$ cat src/rtl/router_pkg.sv
// Shared definitions for the packet transmit path: default word width,
// header field layout and the fetch-state encoding.
package router_pkg;

  localparam int DATA_W_DEFAULT = 32;

  // Header layout: payload length in the low byte, destination above it.
  localparam int LEN_LSB = 0;
  localparam int LEN_MSB = 7;
  localparam int DST_LSB = 8;
  localparam int DST_MSB = 15;
  localparam int LEN_W   = LEN_MSB - LEN_LSB + 1;

  // HDR: the next fetched word is a header.
  // BODY: payload words are still owed by the current packet.
  typedef enum logic {
    ST_HDR  = 1'b0,
    ST_BODY = 1'b1
  } fetch_state_t;

  // Extract the payload length from the low header bits.
  function automatic logic [LEN_W-1:0] hdr_len(input logic [DST_MSB:0] hdr);
    return hdr[LEN_MSB:LEN_LSB];
  endfunction

endpackage

$ cat src/rtl/tx_skid_buf.sv
// Two-entry registered output buffer for the link side. The head entry
// drives the link directly from registers; the skid entry absorbs one word
// arriving while the head is stalled. Each entry carries sop/eop tags.
module tx_skid_buf
  import router_pkg::*;
#(
  parameter int DATA_W = DATA_W_DEFAULT
) (
  input  logic              clock,
  input  logic              reset,
  input  logic              in_valid,
  input  logic [DATA_W-1:0] in_data,
  input  logic              in_sop,
  input  logic              in_eop,
  output logic [DATA_W-1:0] tx_data,
  output logic              tx_valid,
  output logic              tx_sop,
  output logic              tx_eop,
  input  logic              tx_ready,
  output logic [1:0]        occupancy
);

  logic              head_valid_reg, head_valid_next;
  logic [DATA_W-1:0] head_data_reg,  head_data_next;
  logic              head_sop_reg,   head_sop_next;
  logic              head_eop_reg,   head_eop_next;

  logic              skid_valid_reg, skid_valid_next;
  logic [DATA_W-1:0] skid_data_reg,  skid_data_next;
  logic              skid_sop_reg,   skid_sop_next;
  logic              skid_eop_reg,   skid_eop_next;

  logic              head_free;

  // The head can take a new word when empty or when its word leaves now.
  assign head_free = !head_valid_reg || tx_ready;

  // Advance the two entries: refill head from skid first, then from input.
  always_comb begin
    head_valid_next = head_valid_reg;
    head_data_next  = head_data_reg;
    head_sop_next   = head_sop_reg;
    head_eop_next   = head_eop_reg;
    skid_valid_next = skid_valid_reg;
    skid_data_next  = skid_data_reg;
    skid_sop_next   = skid_sop_reg;
    skid_eop_next   = skid_eop_reg;

    if (head_free) begin
      if (skid_valid_reg) begin
        // Older word sits in skid; it moves to head, input refills skid.
        head_valid_next = 1'b1;
        head_data_next  = skid_data_reg;
        head_sop_next   = skid_sop_reg;
        head_eop_next   = skid_eop_reg;
        skid_valid_next = in_valid;
        if (in_valid) begin
          skid_data_next = in_data;
          skid_sop_next  = in_sop;
          skid_eop_next  = in_eop;
        end
      end else begin
        head_valid_next = in_valid;
        if (in_valid) begin
          head_data_next = in_data;
          head_sop_next  = in_sop;
          head_eop_next  = in_eop;
        end else begin
          // Drop stale tags once the head empties.
          head_sop_next = 1'b0;
          head_eop_next = 1'b0;
        end
      end
    end else if (in_valid) begin
      // Head is stalled; the upstream guarantees skid is free here.
      skid_valid_next = 1'b1;
      skid_data_next  = in_data;
      skid_sop_next   = in_sop;
      skid_eop_next   = in_eop;
    end
  end

  // Entry registers; reset empties both entries and clears the link outputs.
  always_ff @(posedge clock) begin
    if (reset) begin
      head_valid_reg <= 1'b0;
      head_data_reg  <= '0;
      head_sop_reg   <= 1'b0;
      head_eop_reg   <= 1'b0;
      skid_valid_reg <= 1'b0;
      skid_data_reg  <= '0;
      skid_sop_reg   <= 1'b0;
      skid_eop_reg   <= 1'b0;
    end else begin
      head_valid_reg <= head_valid_next;
      head_data_reg  <= head_data_next;
      head_sop_reg   <= head_sop_next;
      head_eop_reg   <= head_eop_next;
      skid_valid_reg <= skid_valid_next;
      skid_data_reg  <= skid_data_next;
      skid_sop_reg   <= skid_sop_next;
      skid_eop_reg   <= skid_eop_next;
    end
  end

  assign tx_valid  = head_valid_reg;
  assign tx_data   = head_data_reg;
  assign tx_sop    = head_sop_reg;
  assign tx_eop    = head_eop_reg;
  assign occupancy = {1'b0, head_valid_reg} + {1'b0, skid_valid_reg};

endmodule

$ cat src/rtl/pkt_tx.sv
// Packet transmitter: pops words from a FIFO, tags each as it arrives
// (sop on headers, eop on the last word of a packet), buffers them in a
// two-entry skid buffer and counts packets whose eop the link accepted.
module pkt_tx
  import router_pkg::*;
#(
  parameter int DATA_W = DATA_W_DEFAULT,
  parameter int CNT_W  = 16
) (
  input  logic              clock,
  input  logic              reset,
  input  logic              enable,
  input  logic              fifo_empty,
  input  logic [DATA_W-1:0] fifo_dout,
  output logic              fifo_pop,
  output logic [DATA_W-1:0] tx_data,
  output logic              tx_valid,
  input  logic              tx_ready,
  output logic              tx_sop,
  output logic              tx_eop,
  output logic              busy,
  output logic [CNT_W-1:0]  pkt_count
);

  fetch_state_t     state_reg, state_next;
  logic [LEN_W-1:0] remaining_reg, remaining_next;
  logic             inflight_reg;
  logic [CNT_W-1:0] pkt_count_reg;

  logic [LEN_W-1:0] arrived_len;
  logic             cap_sop;
  logic             cap_eop;
  logic [1:0]       occupancy;
  logic             word_accepted;
  logic [2:0]       committed;
  logic             room;
  logic             may_fetch;

  // Length field of the word arriving this cycle (meaningful for headers).
  assign arrived_len = hdr_len(fifo_dout[DST_MSB:0]);

  // Classify the arriving word and advance the fetch FSM; the resulting
  // state is also the role of the next word to be popped.
  always_comb begin
    state_next     = state_reg;
    remaining_next = remaining_reg;
    cap_sop        = 1'b0;
    cap_eop        = 1'b0;
    if (inflight_reg) begin
      case (state_reg)
        ST_HDR: begin
          cap_sop = 1'b1;
          if (arrived_len == '0) begin
            cap_eop = 1'b1;
          end else begin
            state_next     = ST_BODY;
            remaining_next = arrived_len;
          end
        end
        ST_BODY: begin
          remaining_next = remaining_reg - LEN_W'(1);
          if (remaining_reg == LEN_W'(1)) begin
            cap_eop    = 1'b1;
            state_next = ST_HDR;
          end
        end
        default: begin
          state_next = ST_HDR;
        end
      endcase
    end
  end

  // Pop control: the buffer plus the word in flight, minus any word leaving
  // this cycle, must leave room for one more. Headers also need enable;
  // payload words are fetched regardless so a started packet completes.
  assign word_accepted = tx_valid && tx_ready;
  assign committed     = {1'b0, occupancy} + {2'b00, inflight_reg}
                         - {2'b00, word_accepted};
  assign room          = committed < 3'd2;
  assign may_fetch     = (state_next == ST_BODY) || enable;
  assign fifo_pop      = !reset && !fifo_empty && room && may_fetch;

  // FSM, in-flight flag and packet counter registers.
  always_ff @(posedge clock) begin
    if (reset) begin
      state_reg     <= ST_HDR;
      remaining_reg <= '0;
      inflight_reg  <= 1'b0;
      pkt_count_reg <= '0;
    end else begin
      state_reg     <= state_next;
      remaining_reg <= remaining_next;
      inflight_reg  <= fifo_pop;
      if (word_accepted && tx_eop) begin
        pkt_count_reg <= pkt_count_reg + CNT_W'(1);
      end
    end
  end

  tx_skid_buf #(
    .DATA_W (DATA_W)
  ) u_skid (
    .clock     (clock),
    .reset     (reset),
    .in_valid  (inflight_reg),
    .in_data   (fifo_dout),
    .in_sop    (cap_sop),
    .in_eop    (cap_eop),
    .tx_data   (tx_data),
    .tx_valid  (tx_valid),
    .tx_sop    (tx_sop),
    .tx_eop    (tx_eop),
    .tx_ready  (tx_ready),
    .occupancy (occupancy)
  );

  assign pkt_count = pkt_count_reg;
  assign busy      = (state_reg == ST_BODY) || (occupancy != 2'd0) || inflight_reg;

endmodule

$ cat config.mk
export PLATFORM = asap7
export DESIGN_NAME = pkt_tx
export DESIGN_NICKNAME = d
export VERILOG_FILES = /design/src/rtl/router_pkg.sv /design/src/rtl/tx_skid_buf.sv /design/src/rtl/pkt_tx.sv
export SDC_FILE = /design/constraint.sdc
export NUM_CORES = 1
export LEC_CHECK = 0
export BUFFER_PORTS_ARGS = -buffer_cell BUFx2_ASAP7_75t_R
export CAP_MARGIN = 25
export CORE_UTILIZATION = 44
export CORNER = BC
export CTS_BUF_LIST = BUFx2_ASAP7_75t_R
export CTS_CLUSTER_SIZE = 14
export DETAILED_ROUTE_END_ITERATION = 10
export GPL_TIMING_DRIVEN = 0
export PLACE_DENSITY = 0.75
export SYNTH_ARGS = -nofsm -noshare
export SYNTH_HDL_FRONTEND = slang
export SYNTH_SLANG_ARGS = --single-unit
$ cat constraint.sdc
# times in ps, capacitances in fF
create_clock -name clock -period 220 [get_ports clock]
set_input_delay 44 -clock clock [delete_from_list [all_inputs] [get_ports clock]]
set_output_delay 44 -clock clock [all_outputs]
set_load 0.5 [all_outputs]
; ---- Word level (Yosys, flattened, before mapping)
; Cells that the tools add are included.
[op_classes]
add_sub_neg = 5
magnitude_cmp = 1
eq_ne = 3
mux = 29
n_bitwise = 1
n_reduce_logical = 18
[op_table]
columns = op, count
row1 = 32-bit 2-to-1 mux, 5
row2 = 1-bit 2-to-1 mux, 20
row3 = 16-bit by 1-bit adder with 16-bit output (second input constant), 1
row4 = 8-bit case mux with 2 select lines, 1
row5 = 8-bit by 1-bit equality test with 1-bit output (second input constant), 1
row6 = 8-bit logical NOT, 1
row7 = 8-bit 2-to-1 mux, 1
row8 = 8-bit by 1-bit subtractor with 8-bit output (second input constant), 1
row9 = 2-bit nonzero test, 3
row10 = 1-bit logical AND, 5
row11 = 1-bit logical OR, 4
row12 = 1-bit case mux with 2 select lines, 2
row13 = 2-bit AND reduction, 2
row14 = 2-bit by 1-bit adder with 3-bit output, 1
row15 = 1-bit logical NOT, 3
row16 = 3-bit by 2-bit less-than comparator with 1-bit output (second input constant), 1
row17 = 3-bit by 1-bit subtractor with 3-bit output, 1
row18 = 1-bit by 1-bit adder with 2-bit output, 1
row19 = 2-bit by 1-bit != test with 1-bit output (second input constant), 1
row20 = 2-bit != test (second input constant), 1
row21 = 1-bit NOT, 1
[word_totals]
ff_bits = 96
inputBits = 37

; ---- Depth between registers and ports, before layout
; Gate-level depths: netlist of run 1.
[depth]
ltp_word = 6
mapped_depth = 6
ltp_nobuf = 4

; ---- Modules after synthesis
; From an unflattened synthesis of run 1, not the netlist that was laid out.
[unflattened]
hier_cells = 496
area_unflattened_um2 = 68.541
[modules_own_cells]
columns = module, n_inst, cells_per_inst, area_each_um2
row1 = tx_skid_buf, 1, 322, 46.204
row2 = pkt_tx, 1, 174, 22.337

; ---- Worst setup path before layout of run 1
; OpenSTA, ideal clock, no wires.
[synth_timing]
kind = reg2out
from = register u_skid.head_valid_reg (netlist: u_skid.tx_valid)
to = output fifo_pop
arrival_time_ps = 148.6
slack_ps = 27.4
stages_incl_launch_ff = 6
path_buffers = 1
cell_sequence = DFFHQNx1 > OR2x4 > AO21x1 > BUFx3 > OA21x2 > OA211x2
[synth_via]
elab_chain_len = 6
[synth_lines]
columns = item, line
row1 = "start, declared", tx_skid_buf.sv:23  ; logic head_valid_reg, head_valid_next;
row2 = "start signal, assigned", tx_skid_buf.sv:95  ; head_valid_reg <= head_valid_next;
row3 = 1-bit by 1-bit adder with 2-bit output, tx_skid_buf.sv:110  ; assign occupancy = {1'b0, head_valid_reg} + {1'b0, skid_valid_reg};
row4 = 2-bit by 1-bit adder with 3-bit output, pkt_tx.sv:78  ; assign committed = {1'b0, occupancy} + {2'b00, inflight_reg}
row5 = 3-bit by 1-bit subtractor with 3-bit output *, pkt_tx.sv:79  ; - {2'b00, word_accepted};
row6 = 3-bit by 2-bit less-than comparator with 1-bit output *, pkt_tx.sv:80  ; assign room = committed < 3'd2;
row7 = 1-bit logical AND * (2 in a row), pkt_tx.sv:82  ; assign fifo_pop = !reset && !fifo_empty && room && may_fetch;
row8 = "end, declared", pkt_tx.sv:15  ; output logic fifo_pop,
; Mark *: on every way between the ends. The rest lies on a longest branch, timed or not.

; ---- Worst setup path in the final report of run 1
[layout_timing]
from = register state_reg
to = output fifo_pop
[layout_via]
elab_chain_len = 5
[layout_lines]
columns = item, line
row1 = "start, declared", pkt_tx.sv:25  ; fetch_state_t state_reg, state_next;
row2 = "start signal, assigned", pkt_tx.sv:92  ; state_reg <= state_next;
row3 = 1-bit NOT, -
row4 = 1-bit case mux with 2 select lines, pkt_tx.sv:50  ; case (state_reg)
row5 = 1-bit 2-to-1 mux *, pkt_tx.sv:49  ; if (inflight_reg) begin
row6 = 1-bit logical OR *, pkt_tx.sv:81  ; assign may_fetch = (state_next == ST_BODY) || enable;
row7 = 1-bit logical AND *, pkt_tx.sv:82
; Marks and branches as above.

==> reports/qor.yml, run 1 <==
slew_violations: 0
setup_violations: 2
rsz0062_at_grt: "yes"
min_period_ps: 249
rr_worst_depth: 6
p_comb_frac: 0.148
grt_pass1_wl_mm: 2.38
hold_class: "input port to register"
m3_length_um: 743
drt-total-wl_mm: 1.51
num-nets-final: 661
sequentialPowerShare: 0.587
worst_slew_pin_slew_ps: 50.5
rows: 46
ioPinCount: 90
dpl_cell_area_um2: 78.0
hold_viol: 0
cts_htree_levels: 3
ys_warn_count: 1
firstDrtPassIters: 4
netlist_area_um2: 68.8
whs_path_depth: 2
yosys_register_bits: 96
internal_power_w: 0.000855
start_util: 0.444
tns_ps: -49.9
final_area_um2: 81.0
via_per_inst: 7.33
m4_usage: 0.0191
r2r-end: "pkt_count[11]"
core_um2: 155
cts_max_path_buffers: 2
netSwitchingFraction: 0.290
gr-total-overflow: 0
ir_drop_mv: 4.02
min_to: "u_skid.skid_data_reg[21]"
p_sw_w: 0.000350
dieArea_um2: 210
synth_ff_type: "DFFHQNx1"
dp.cells: 692
io_buffers: 89
insertion_delay_ps: 51
dpl.hpwl_mm: 1.07
ys_seq_area_frac: 0.407
violations: "setup timing"
vias: 5285
fin_crit_sh: 1.13
synth.avg_cell_area_um2: 0.135
drc_errors: 0
use_m3: 0.173
drive_above_1_share: 0.448
max_clock_freq_mhz: 4010
clkTransAtPathRegs_ps: 37
antenna_cells: 0
die_h_um: 14.5
worstSetupEndpointType: "output pin"
grtUsageTotal: 0.0866
busiest_layer: "M2"
status: "finished with violations"
use_m2: 0.197
fin_util: 0.523
clockRootBuffer: "BUFx2"
max_stage_delay_ps: 52
cp.required_ps: 176
pwr-share-clk: 0.265
crit_chain: "BUFx6f > NOR2x2 > NAND3x1 > AND3x1 > OA211x2 > BUFx3"
fin_cells: 721
cts_tree: "done"
area_growth_pct: 17.7
die_w_um: 14.5
dr.first_iter.drc_count: 134
slowest_stage: "DFFHQNx1"
p_leak_nw: 49.5
r2r_start: "u_skid.tx_valid"
hp-start: "fifo_dout[21]"
yosysUniqueCellTypes: 33
routedWlPerCell_um: 2.09
syn_inst: 511
max_slew_margin: 0.842
start_kind: "register"
place_congestion: 0.543
setup_ws_ps: -29.1
m2_length_um: 564
clock_sinks: 96
fin_skew_ps: 4.99
synth_fp_nets: 548
timing.hold.ws_ps: 9.91
rrSetupSlack_ps: 17
critPathMaxFanout: 3
antenna_left: 0
grt_pass1_vias: 5078
route.m4.wl_um: 140
cts_buffers: 9
max_cap_viol_count: 0
p_per_area_nw_per_um2: 14900
worst_ep_arrival_time_ps: 205
ys_async_sr_fraction: 0
grt_max_degree: 20
crit_type: "register to output pin"
[how the worst max path moves through the flow]
stage	from	to	slack [ps]	cells after the start
6_report	state_reg	fifo_pop	-29	6
5_1_grt	state_reg	fifo_pop	-36	6
4_1_cts	state_reg	fifo_pop	-31	6
3_5_place_dp	fifo_dout[6]	fifo_pop	-10	6
3_3_place_gp	fifo_dout[6]	fifo_pop	-9	6
2_1_floorplan	u_skid.tx_valid	fifo_pop	27	5
[cells by family after synthesis]
logic type	Yosys count	synth area share
AOI/OAI and AO/OA	152	0.293
and+or+nand+nor	157	0.213
buffers and inverters	106	0.0871
DFF	96	0.407
[cell usage after synthesis (5+ instances only)]
cell type  count  area (µm²)
OA21x2        11        1.12
AND2x2        10       0.875
NOR2x1        20        1.75
AND5x1         7       0.816
AOI211x1      35        6.12
DFFHQNx1      96        28.0
OR2x2          6       0.525
AO32x1         5       0.583
OR3x1          9       0.787
BUFx2         36        2.62
OR4x2          6       0.700
INVx1         65        2.84
OA211x2       73        8.51
AO21x1        13        1.14
AND3x1        13        1.14
NAND2x1       68        5.95
[per-layer routing]
metal  part of all wire  up-vias
M1                    -     2025
M2                 0.37     2834
M3                 0.49      360
M4                0.093       66
M5                0.040        0
M6                    0        0
M7                    0        -
[critical path: cells and delay by family (launching register included)]
family,cells,cell delay (ps)
compound gates,1,23
flops,1,52
buf+inv,2,31
simple gates,3,46
[layout by cell type (no fill, tap or decap), types with 2 or more instances in the layout]
cell type | synthesis | routed
BUFx2 | 36 | 129
DFFHQNx1 | 96 | 93
OA211x2 | 73 | 73
NAND2x1 | 68 | 68
INVx1 | 65 | 64
AOI211x1 | 35 | 35
NOR2x1 | 20 | 19
BUFx3 | 3 | 18
AND3x1 | 13 | 13
AO21x1 | 13 | 12
OA21x2 | 11 | 11
AND2x2 | 10 | 10
OR3x1 | 9 | 9
AND5x1 | 7 | 7
OR2x2 | 6 | 6
OR4x2 | 6 | 6
AO32x1 | 5 | 5
AND4x1 | 4 | 4
OR4x1 | 4 | 4
AOI21x1 | 4 | 4
BUFx6f | 1 | 3
INVx2 | 0 | 3
AOI221x1 | 3 | 3
OR5x1 | 3 | 3
OA31x2 | 3 | 3
AO31x2 | 3 | 3
INVx3 | 0 | 3
DFFHQNx2 | 0 | 3
AO21x2 | 1 | 2
BUFx4f | 1 | 2
NOR3x1 | 2 | 2
OR3x4 | 2 | 2
[per-stage QoR]
step / total power, W / setup WS (ps)
after floorplan: 0.000841 / 27.4
after global placement: 0.000897 / -8.64
after detailed placement: 0.000899 / -9.55
after CTS: 0.00120 / -31.3
after global routing: 0.00124 / -35.7
final: 0.00120 / -29.1
[power by group through the flow]
| stage | clock [W] | combinational [W] | sequential, W |
|---|---|---|---|
| 6_report | 0.000319 | 0.000179 | 0.000707 |
| 2_1_floorplan | 0 | 0.000112 | 0.000729 |
| 5_1_grt | 0.000342 | 0.000188 | 0.000708 |
| 4_1_cts | 0.000323 | 0.000173 | 0.000707 |
| 3_5_place_dp | 0 | 0.000167 | 0.000731 |
| 3_3_place_gp | 0 | 0.000166 | 0.000731 |
[final cells by class]
class / count / area (µm²)
Fill cell: 761 / 73.9
Multi-Input combinational cell: 309 / 34.9
Sequential cell: 96 / 28.0
Timing Repair Buffer: 105 / 7.95
Buffer: 38 / 3.05
Inverter: 65 / 2.86
Tap cell: 92 / 2.68
Clock inverter: 7 / 0.802
Clock buffer: 9 / 0.656
[repair_timing]
| action | in CTS | in global routing |
|---|---|---|
| setup buffers | 7 | 8 |
| endpoints found under the setup margin | 2 | 2 |
| gates cloned | 0 | 1 |
| hold buffers | 0 | 0 |
| resized for setup | 10 | 5 |
| pin swaps | 5 | 2 |
Note: power is estimated with default switching activity, not from simulation.
==> run 2: changes to the inputs <==
- MAX_ROUTING_LAYER: not set -> M5
==> run 2 against run 1 <==
Net effect: the flow still finishes with violations (setup timing); clock skew rose by 0.081 ps; final cell count fell by 0.42%; die area did not move; sequential cell count did not move; register-to-register slack barely moved; wire length fell by 0.46%; core utilization fell by 0.18 points; cell area fell by 0.34%; clock-buffer cell count did not move; worst setup slack got worse by 0.78 ps; critical endpoint unchanged; largest cell class unchanged.
==> reports/qor.yml, run 2 (synthesis gave the netlist of run 1 again) <==
status: "finished with violations"
violations: "setup timing"
fin_total_pwr_w: 0.00120  # -0.20%
min_period_ps: 250  # +0.784 ps
via_per_inst: 7.26  # -0.89%
start_kind: "register"
rr_worst_depth: 6  # unchanged
max_clock_freq_mhz: 4000  # -0.31%
worstSetupEndpointType: "output pin"
ir_drop_mv: 4.06  # +1.0%
fin_skew_ps: 5.07  # +0.0814 ps
setup_ws_ps: -29.9  # -0.784 ps
cts_max_path_buffers: 2  # unchanged
dpl_cell_area_um2: 78.0  # unchanged
final_cell_mix: "129 x BUFx2, 94 x DFFHQNx1, 73 x OA211x2"
drt-total-wl_mm: 1.50  # -0.46%
hp-start: "fifo_dout[18]"
vias: 5216  # -1.3%
drc_errors: 0  # unchanged
start_util: 0.444  # unchanged
crit_type: "register to output pin"
antenna_left: 0  # unchanged
ioPinCount: 90  # unchanged
clockRootBuffer: "BUFx2"
clock_sinks: 96  # unchanged
routedWlPerCell_um: 2.09  # about the same
max_slew_margin: 0.842  # about the same
area_growth_pct: 17.3
insertion_delay_ps: 51  # about the same
grt_pass1_vias: 5075  # -0.059%
dpl.hpwl_mm: 1.07  # unchanged
slew_violations: 0  # unchanged
p_leak_nw: 49.0  # -0.84%
io_buffers: 89  # unchanged
hold_class: "input port to register"
firstDrtPassIters: 4  # unchanged
cts_tree: "done"
antenna_cells: 0  # unchanged
r2r-end: "pkt_count[11]"
cts_htree_levels: 3  # unchanged
min_to: "u_skid.skid_data_reg[18]"
rows: 46  # unchanged
max_cap_viol_count: 0  # unchanged
cp.required_ps: 176  # about the same
die_w_um: 14.5  # unchanged
cts_buffers: 9  # unchanged
grt_pass1_wl_mm: 2.38  # +0.17%
rsz0062_at_grt: "yes"
p_per_area_nw_per_um2: 14900  # +0.14%
final_area_um2: 80.7  # -0.34%
worst_slew_pin_slew_ps: 50.7  # +0.223 ps
nFillCells: 765  # +0.53%
setup_violations: 2  # unchanged
place_congestion: 0.563  # +3.6%
die_h_um: 14.5  # unchanged
critPathMaxFanout: 6  # +3
grtUsageTotal: 0.113  # +0.0261
clkTransAtPathRegs_ps: 37  # about the same
hold_viol: 0  # unchanged
layout_commonest_cell: "BUFx2"
num-nets-final: 658  # -0.45%
tns_ps: -50.8  # -0.909 ps
cts-hold-fix-buffers: 0  # unchanged
whs_path_depth: 2  # unchanged
worst_ep_arrival_time_ps: 206  # about the same
gr-total-overflow: 0  # unchanged
dieArea_um2: 210  # unchanged
drive_above_1_share: 0.444  # -0.00424
grt_max_degree: 20  # unchanged
core_um2: 155  # unchanged
rrSetupSlack_ps: 16  # about the same
dr.first_iter.drc_count: 125  # -6.7%
fin_crit_sh: 1.14  # +0.00356
r2r_start: "u_skid.tx_valid"
[run 2: what timing repair did]
action	4_1_cts	5_1_grt
setup buffers	7	5
setup endpoints to repair	2	2
pin swaps	5	2
cloned	0	1
gates resized for setup	10	4
[run 2: critical path: stages, from the launching register on]
cell	delay, ps
DFFHQNx2	58
AND4x1	21
NAND3x1	16
AND3x1	24
OA211x2	23
BUFx3	12
[run 2: stage by stage]
stage / util / instances / hold slack [ps] / worst slack [ps]
2_1_floorplan: - / 511 / 39.0 / 27.4
4_1_cts: 0.517 / 712 / 8.89 / -31.4
6_report: 0.521 / 718 / 10.3 / -29.9
5_1_grt: 0.521 / 718 / 6.16 / -36.3
3_5_place_dp: 0.503 / 692 / 40.2 / -9.58
3_3_place_gp: 0.503 / 692 / 40.3 / -8.67
[run 2: area by class of cell]
| type | instances | area, µm² | area share |
|---|---|---|---|
| Buffer | 38 | 3.05 | 0.0378 |
| Clock buffer | 9 | 0.656 | 0.00813 |
| Clock inverter | 7 | 0.802 | 0.00994 |
| Inverter | 65 | 2.86 | 0.0354 |
| Multi-Input combinational cell | 309 | 34.9 | 0.433 |
| Sequential cell | 96 | 28.0 | 0.347 |
| Tap cell | 92 | 2.68 | 0.0332 |
| Timing Repair Buffer | 102 | 7.68 | 0.0952 |
[run 2: per-layer routing]
metal / wire, µm / up-vias / track usage
M1: - / 2019 / -
M2: 603 / 2816 / 0.202
M3: 734 / 315 / 0.173
M4: 104 / 66 / 0.0138
M5: 59 / 0 / 0.0325
M6: 0 / 0 / -
M7: 0 / - / -
[run 2: how the worst max path moves through the flow]
stage                           to  slack, ps             start
after floorplan           fifo_pop         27   u_skid.tx_valid
after global placement    fifo_pop         -9      fifo_dout[6]
after detailed placement  fifo_pop        -10      fifo_dout[6]
after CTS                 fifo_pop        -31         state_reg
after global routing      fifo_pop        -36         state_reg
final                     fifo_pop        -30  remaining_reg[2]
[run 2: power by group]
part / internal (W) / total (W) / switching (W)
combinational: 0.0000879 / 0.000176 / 0.0000885
sequential: 0.000687 / 0.000707 / 0.0000192
clock: 0.0000778 / 0.000319 / 0.000241
total: 0.000853 / 0.00120 / 0.000349
==> run 3: changes to the inputs <==
- ABC_AREA: not set -> 1
==> run 3 against run 2 <==
Net effect: critical path type unchanged; global-route usage is 0.56 points lower; highest routed layer unchanged; non-clock buffer count is 3 lower; sequential power is 1% lower; clock power is 6% lower; clock-buffer cell count stayed put; register-to-register slack better by 10 ps; combinational power is 19% higher; hold slack worse by 3.5 ps; first-iteration DRC count is 14% lower; critical endpoint unchanged; via count is 3.1% lower; core utilization is 0.21 points higher; the flow still finishes with violations (setup timing).
==> reports/qor.yml, run 3 <==
status: "finished with violations"
violations: "setup timing"
m2_length_um: 559  # -7.3%
p_leak_nw: 51.5  # +4.9%
cp.depth: 6  # +1
whs_path_depth: 3  # +1
final_cell_mix: "123 x BUFx2, 114 x NAND2x1, 94 x DFFHQNx1"
grt_pass1_vias: 4792  # -5.6%
yosysMostFrequentCell: "NAND2x1"
clockRootBuffer: "BUFx2"
routedWlPerCell_um: 1.85  # -11%
firstDrtPassIters: 4  # unchanged
synth_top_area_frac: 0.402  # -0.00519
dr.first_iter.drc_count: 107  # -14%
setup_violations: 1  # -1
io_buffers: 89  # unchanged
yosysUniqueCellTypes: 31  # -6.1%
synth_common_cells: "114 x NAND2x1, 96 x DFFHQNx1, 70 x INVx1"
cts_buffers: 9  # unchanged
start_util: 0.448  # +0.00380
rows: 46  # unchanged
fin_skew_ps: 5.13  # +0.0550 ps
p_per_area_nw_per_um2: 14800  # -0.36%
synth.avg_cell_area_um2: 0.127  # -5.9%
hold_class: "input port to register"
seq_area_um2: 28.0  # unchanged
rr_worst_depth: 7  # +1
setup_ws_ps: -21.9  # +7.97 ps
grt_pass1_wl_mm: 2.27  # -4.9%
fin_total_pwr_w: 0.00121  # +0.47%
cp.required_ps: 176  # about the same
slew_violations: 0  # unchanged
max_cap_viol_count: 0  # unchanged
start_kind: "register"
place_congestion: 0.608  # +8.0%
cts_tree: "done"
antenna_left: 0  # unchanged
dieArea_um2: 213  # +1.1%
max_stage_delay_ps: 50  # -8 ps
drt-total-wl_mm: 1.41  # -6.3%
netlist_area_um2: 69.7  # +1.3%
insertion_delay_ps: 51  # about the same
crit_chain: "INVx3 > OA21x2 > AO21x1 > OR3x1 > AOI21x1 > BUFx3"
ys_warn_count: 1  # unchanged
core_um2: 156  # +0.43%
hold_viol: 0  # unchanged
grtUsageTotal: 0.107  # -0.00561
max_slew_margin: 0.851  # +0.00972
rsz0062_at_grt: "yes"
num-nets-final: 701  # +6.5%
critPathMaxFanout: 5  # -1
multi_input_area_um2: 35.5  # +1.5%
syn_inst: 550  # +7.6%
area_growth_pct: 16.8
route.m4.wl_um: 129  # +24%
clock_sinks: 96  # unchanged
fin_crit_sh: 1.10  # -0.0362
vias: 5055  # -3.1%
crit_family: "flip-flops"
slowest_stage: "DFFHQNx2"
gr-total-overflow: 0  # unchanged
yosys.area.top_type: "DFFHQNx1"
worst_ep_arrival_time_ps: 198  # -8 ps
die_w_um: 14.6  # +0.56%
crit_type: "register to output pin"
r2r-end: "u_skid.skid_data_reg[26]"
ioPinCount: 90  # unchanged
dpl.hpwl_mm: 1.07  # about the same
worstSetupEndpointType: "output pin"
worst_slew_pin_slew_ps: 47.6  # -3.11 ps
ir_drop_mv: 3.85  # -5.4%
layout_commonest_cell: "BUFx2"
ys_async_sr_fraction: 0  # unchanged
ys_seq_area_frac: 0.402  # -0.00519
nFillCells: 806  # +5.4%
r2r_start: "inflight_reg"
cts_htree_levels: 3  # unchanged
synth.area.top_cells: "DFFHQNx1 40%, NAND2x1 14%, OA211x2 10%"
hp-start: "enable"
drive_above_1_share: 0.425  # -0.0189
m3_length_um: 668  # -9.0%
crit_buf_inv: 2  # +1
synth_fp_nets: 587  # +7.1%
yosys_register_bits: 96  # unchanged
via_per_inst: 6.65  # -8.4%
min_to: "inflight_reg"
rrSetupSlack_ps: 27  # +10 ps
synth_ff_type: "DFFHQNx1"
min_period_ps: 242  # -7.97 ps
drc_errors: 0  # unchanged
max_clock_freq_mhz: 4130  # +3.3%
grt_max_degree: 16  # -20%
clkTransAtPathRegs_ps: 33  # -5 ps
antenna_cells: 0  # unchanged
cts_max_path_buffers: 2  # unchanged
timing.hold.ws_ps: 6.79  # -3.54 ps
die_h_um: 14.6  # +0.56%
run 3: cells by family after synthesis:
family	count (synthesis)	share of synthesized area
compound gates	165	0.261
flops	96	0.402
buf+inv	110	0.0895
xor+xnor	4	0.00921
simple gates	175	0.239
run 3: final cells by class:
class / instances / share of cell area
plain buffers: 33 / 0.0337
clock buffers: 9 / 0.00806
clock inverters: 6 / 0.00555
inverters: 76 / 0.0435
multi-input cells: 344 / 0.436
flip-flops and latches: 96 / 0.344
well taps: 92 / 0.0330
repair buffers: 104 / 0.0960
run 3: per-layer routing:
metal,vias to the layer above,GRT usage,share of wire
M3,287,0.161,0.47
M2,2684,0.184,0.40
M1,2034,-,-
M4,50,0.0292,0.092
M7,-,-,0
M5,0,0.0281,0.038
M6,0,-,0
run 3: repair_timing:
| action | CTS | global route |
|---|---|---|
| setup buffers | 11 | 4 |
| resized for setup | 9 | 1 |
| endpoints found under the setup margin | 2 | 2 |
| cloned | 0 | 0 |
| hold buffers | 0 | 0 |
| pin swaps | 4 | 6 |
run 3: metrics by stage:
stage,util,cells,setup WS [ps],area (µm²),setup TNS (ps)
final,0.523,760,-21.9,81.4,-21.9
after global routing,0.523,760,-32.5,81.4,-32.5
after CTS,0.521,756,-25.5,81.0,-25.5
after detailed placement,0.507,731,-22.4,78.9,-22.4
after global placement,0.507,731,-21.6,78.9,-21.6
after floorplan,-,550,13.7,69.7,0
run 3: power breakdown:
part           internal [W]  total [W]  switching (W)
registers          0.000688   0.000698      0.0000102
logic              0.000106   0.000210       0.000104
clock network     0.0000713   0.000300       0.000228
total              0.000865    0.00121       0.000343
run 3: how the worst max path moves through the flow:
stage,start,to,slack (ps)
floorplan,u_skid.tx_valid,fifo_pop,14
detailed placement,tx_ready,fifo_pop,-22
finish,inflight_reg,fifo_pop,-22
global placement,tx_ready,fifo_pop,-22
global route,inflight_reg,fifo_pop,-33
CTS,u_skid.tx_valid,fifo_pop,-25
run 3: worst reg2reg max path: cells and delay by family (launching register included):
kind                   cells  stage delay (ps)
AOI/OAI and AO/OA          2               47
buffers and inverters      5               95
DFF                        1               51
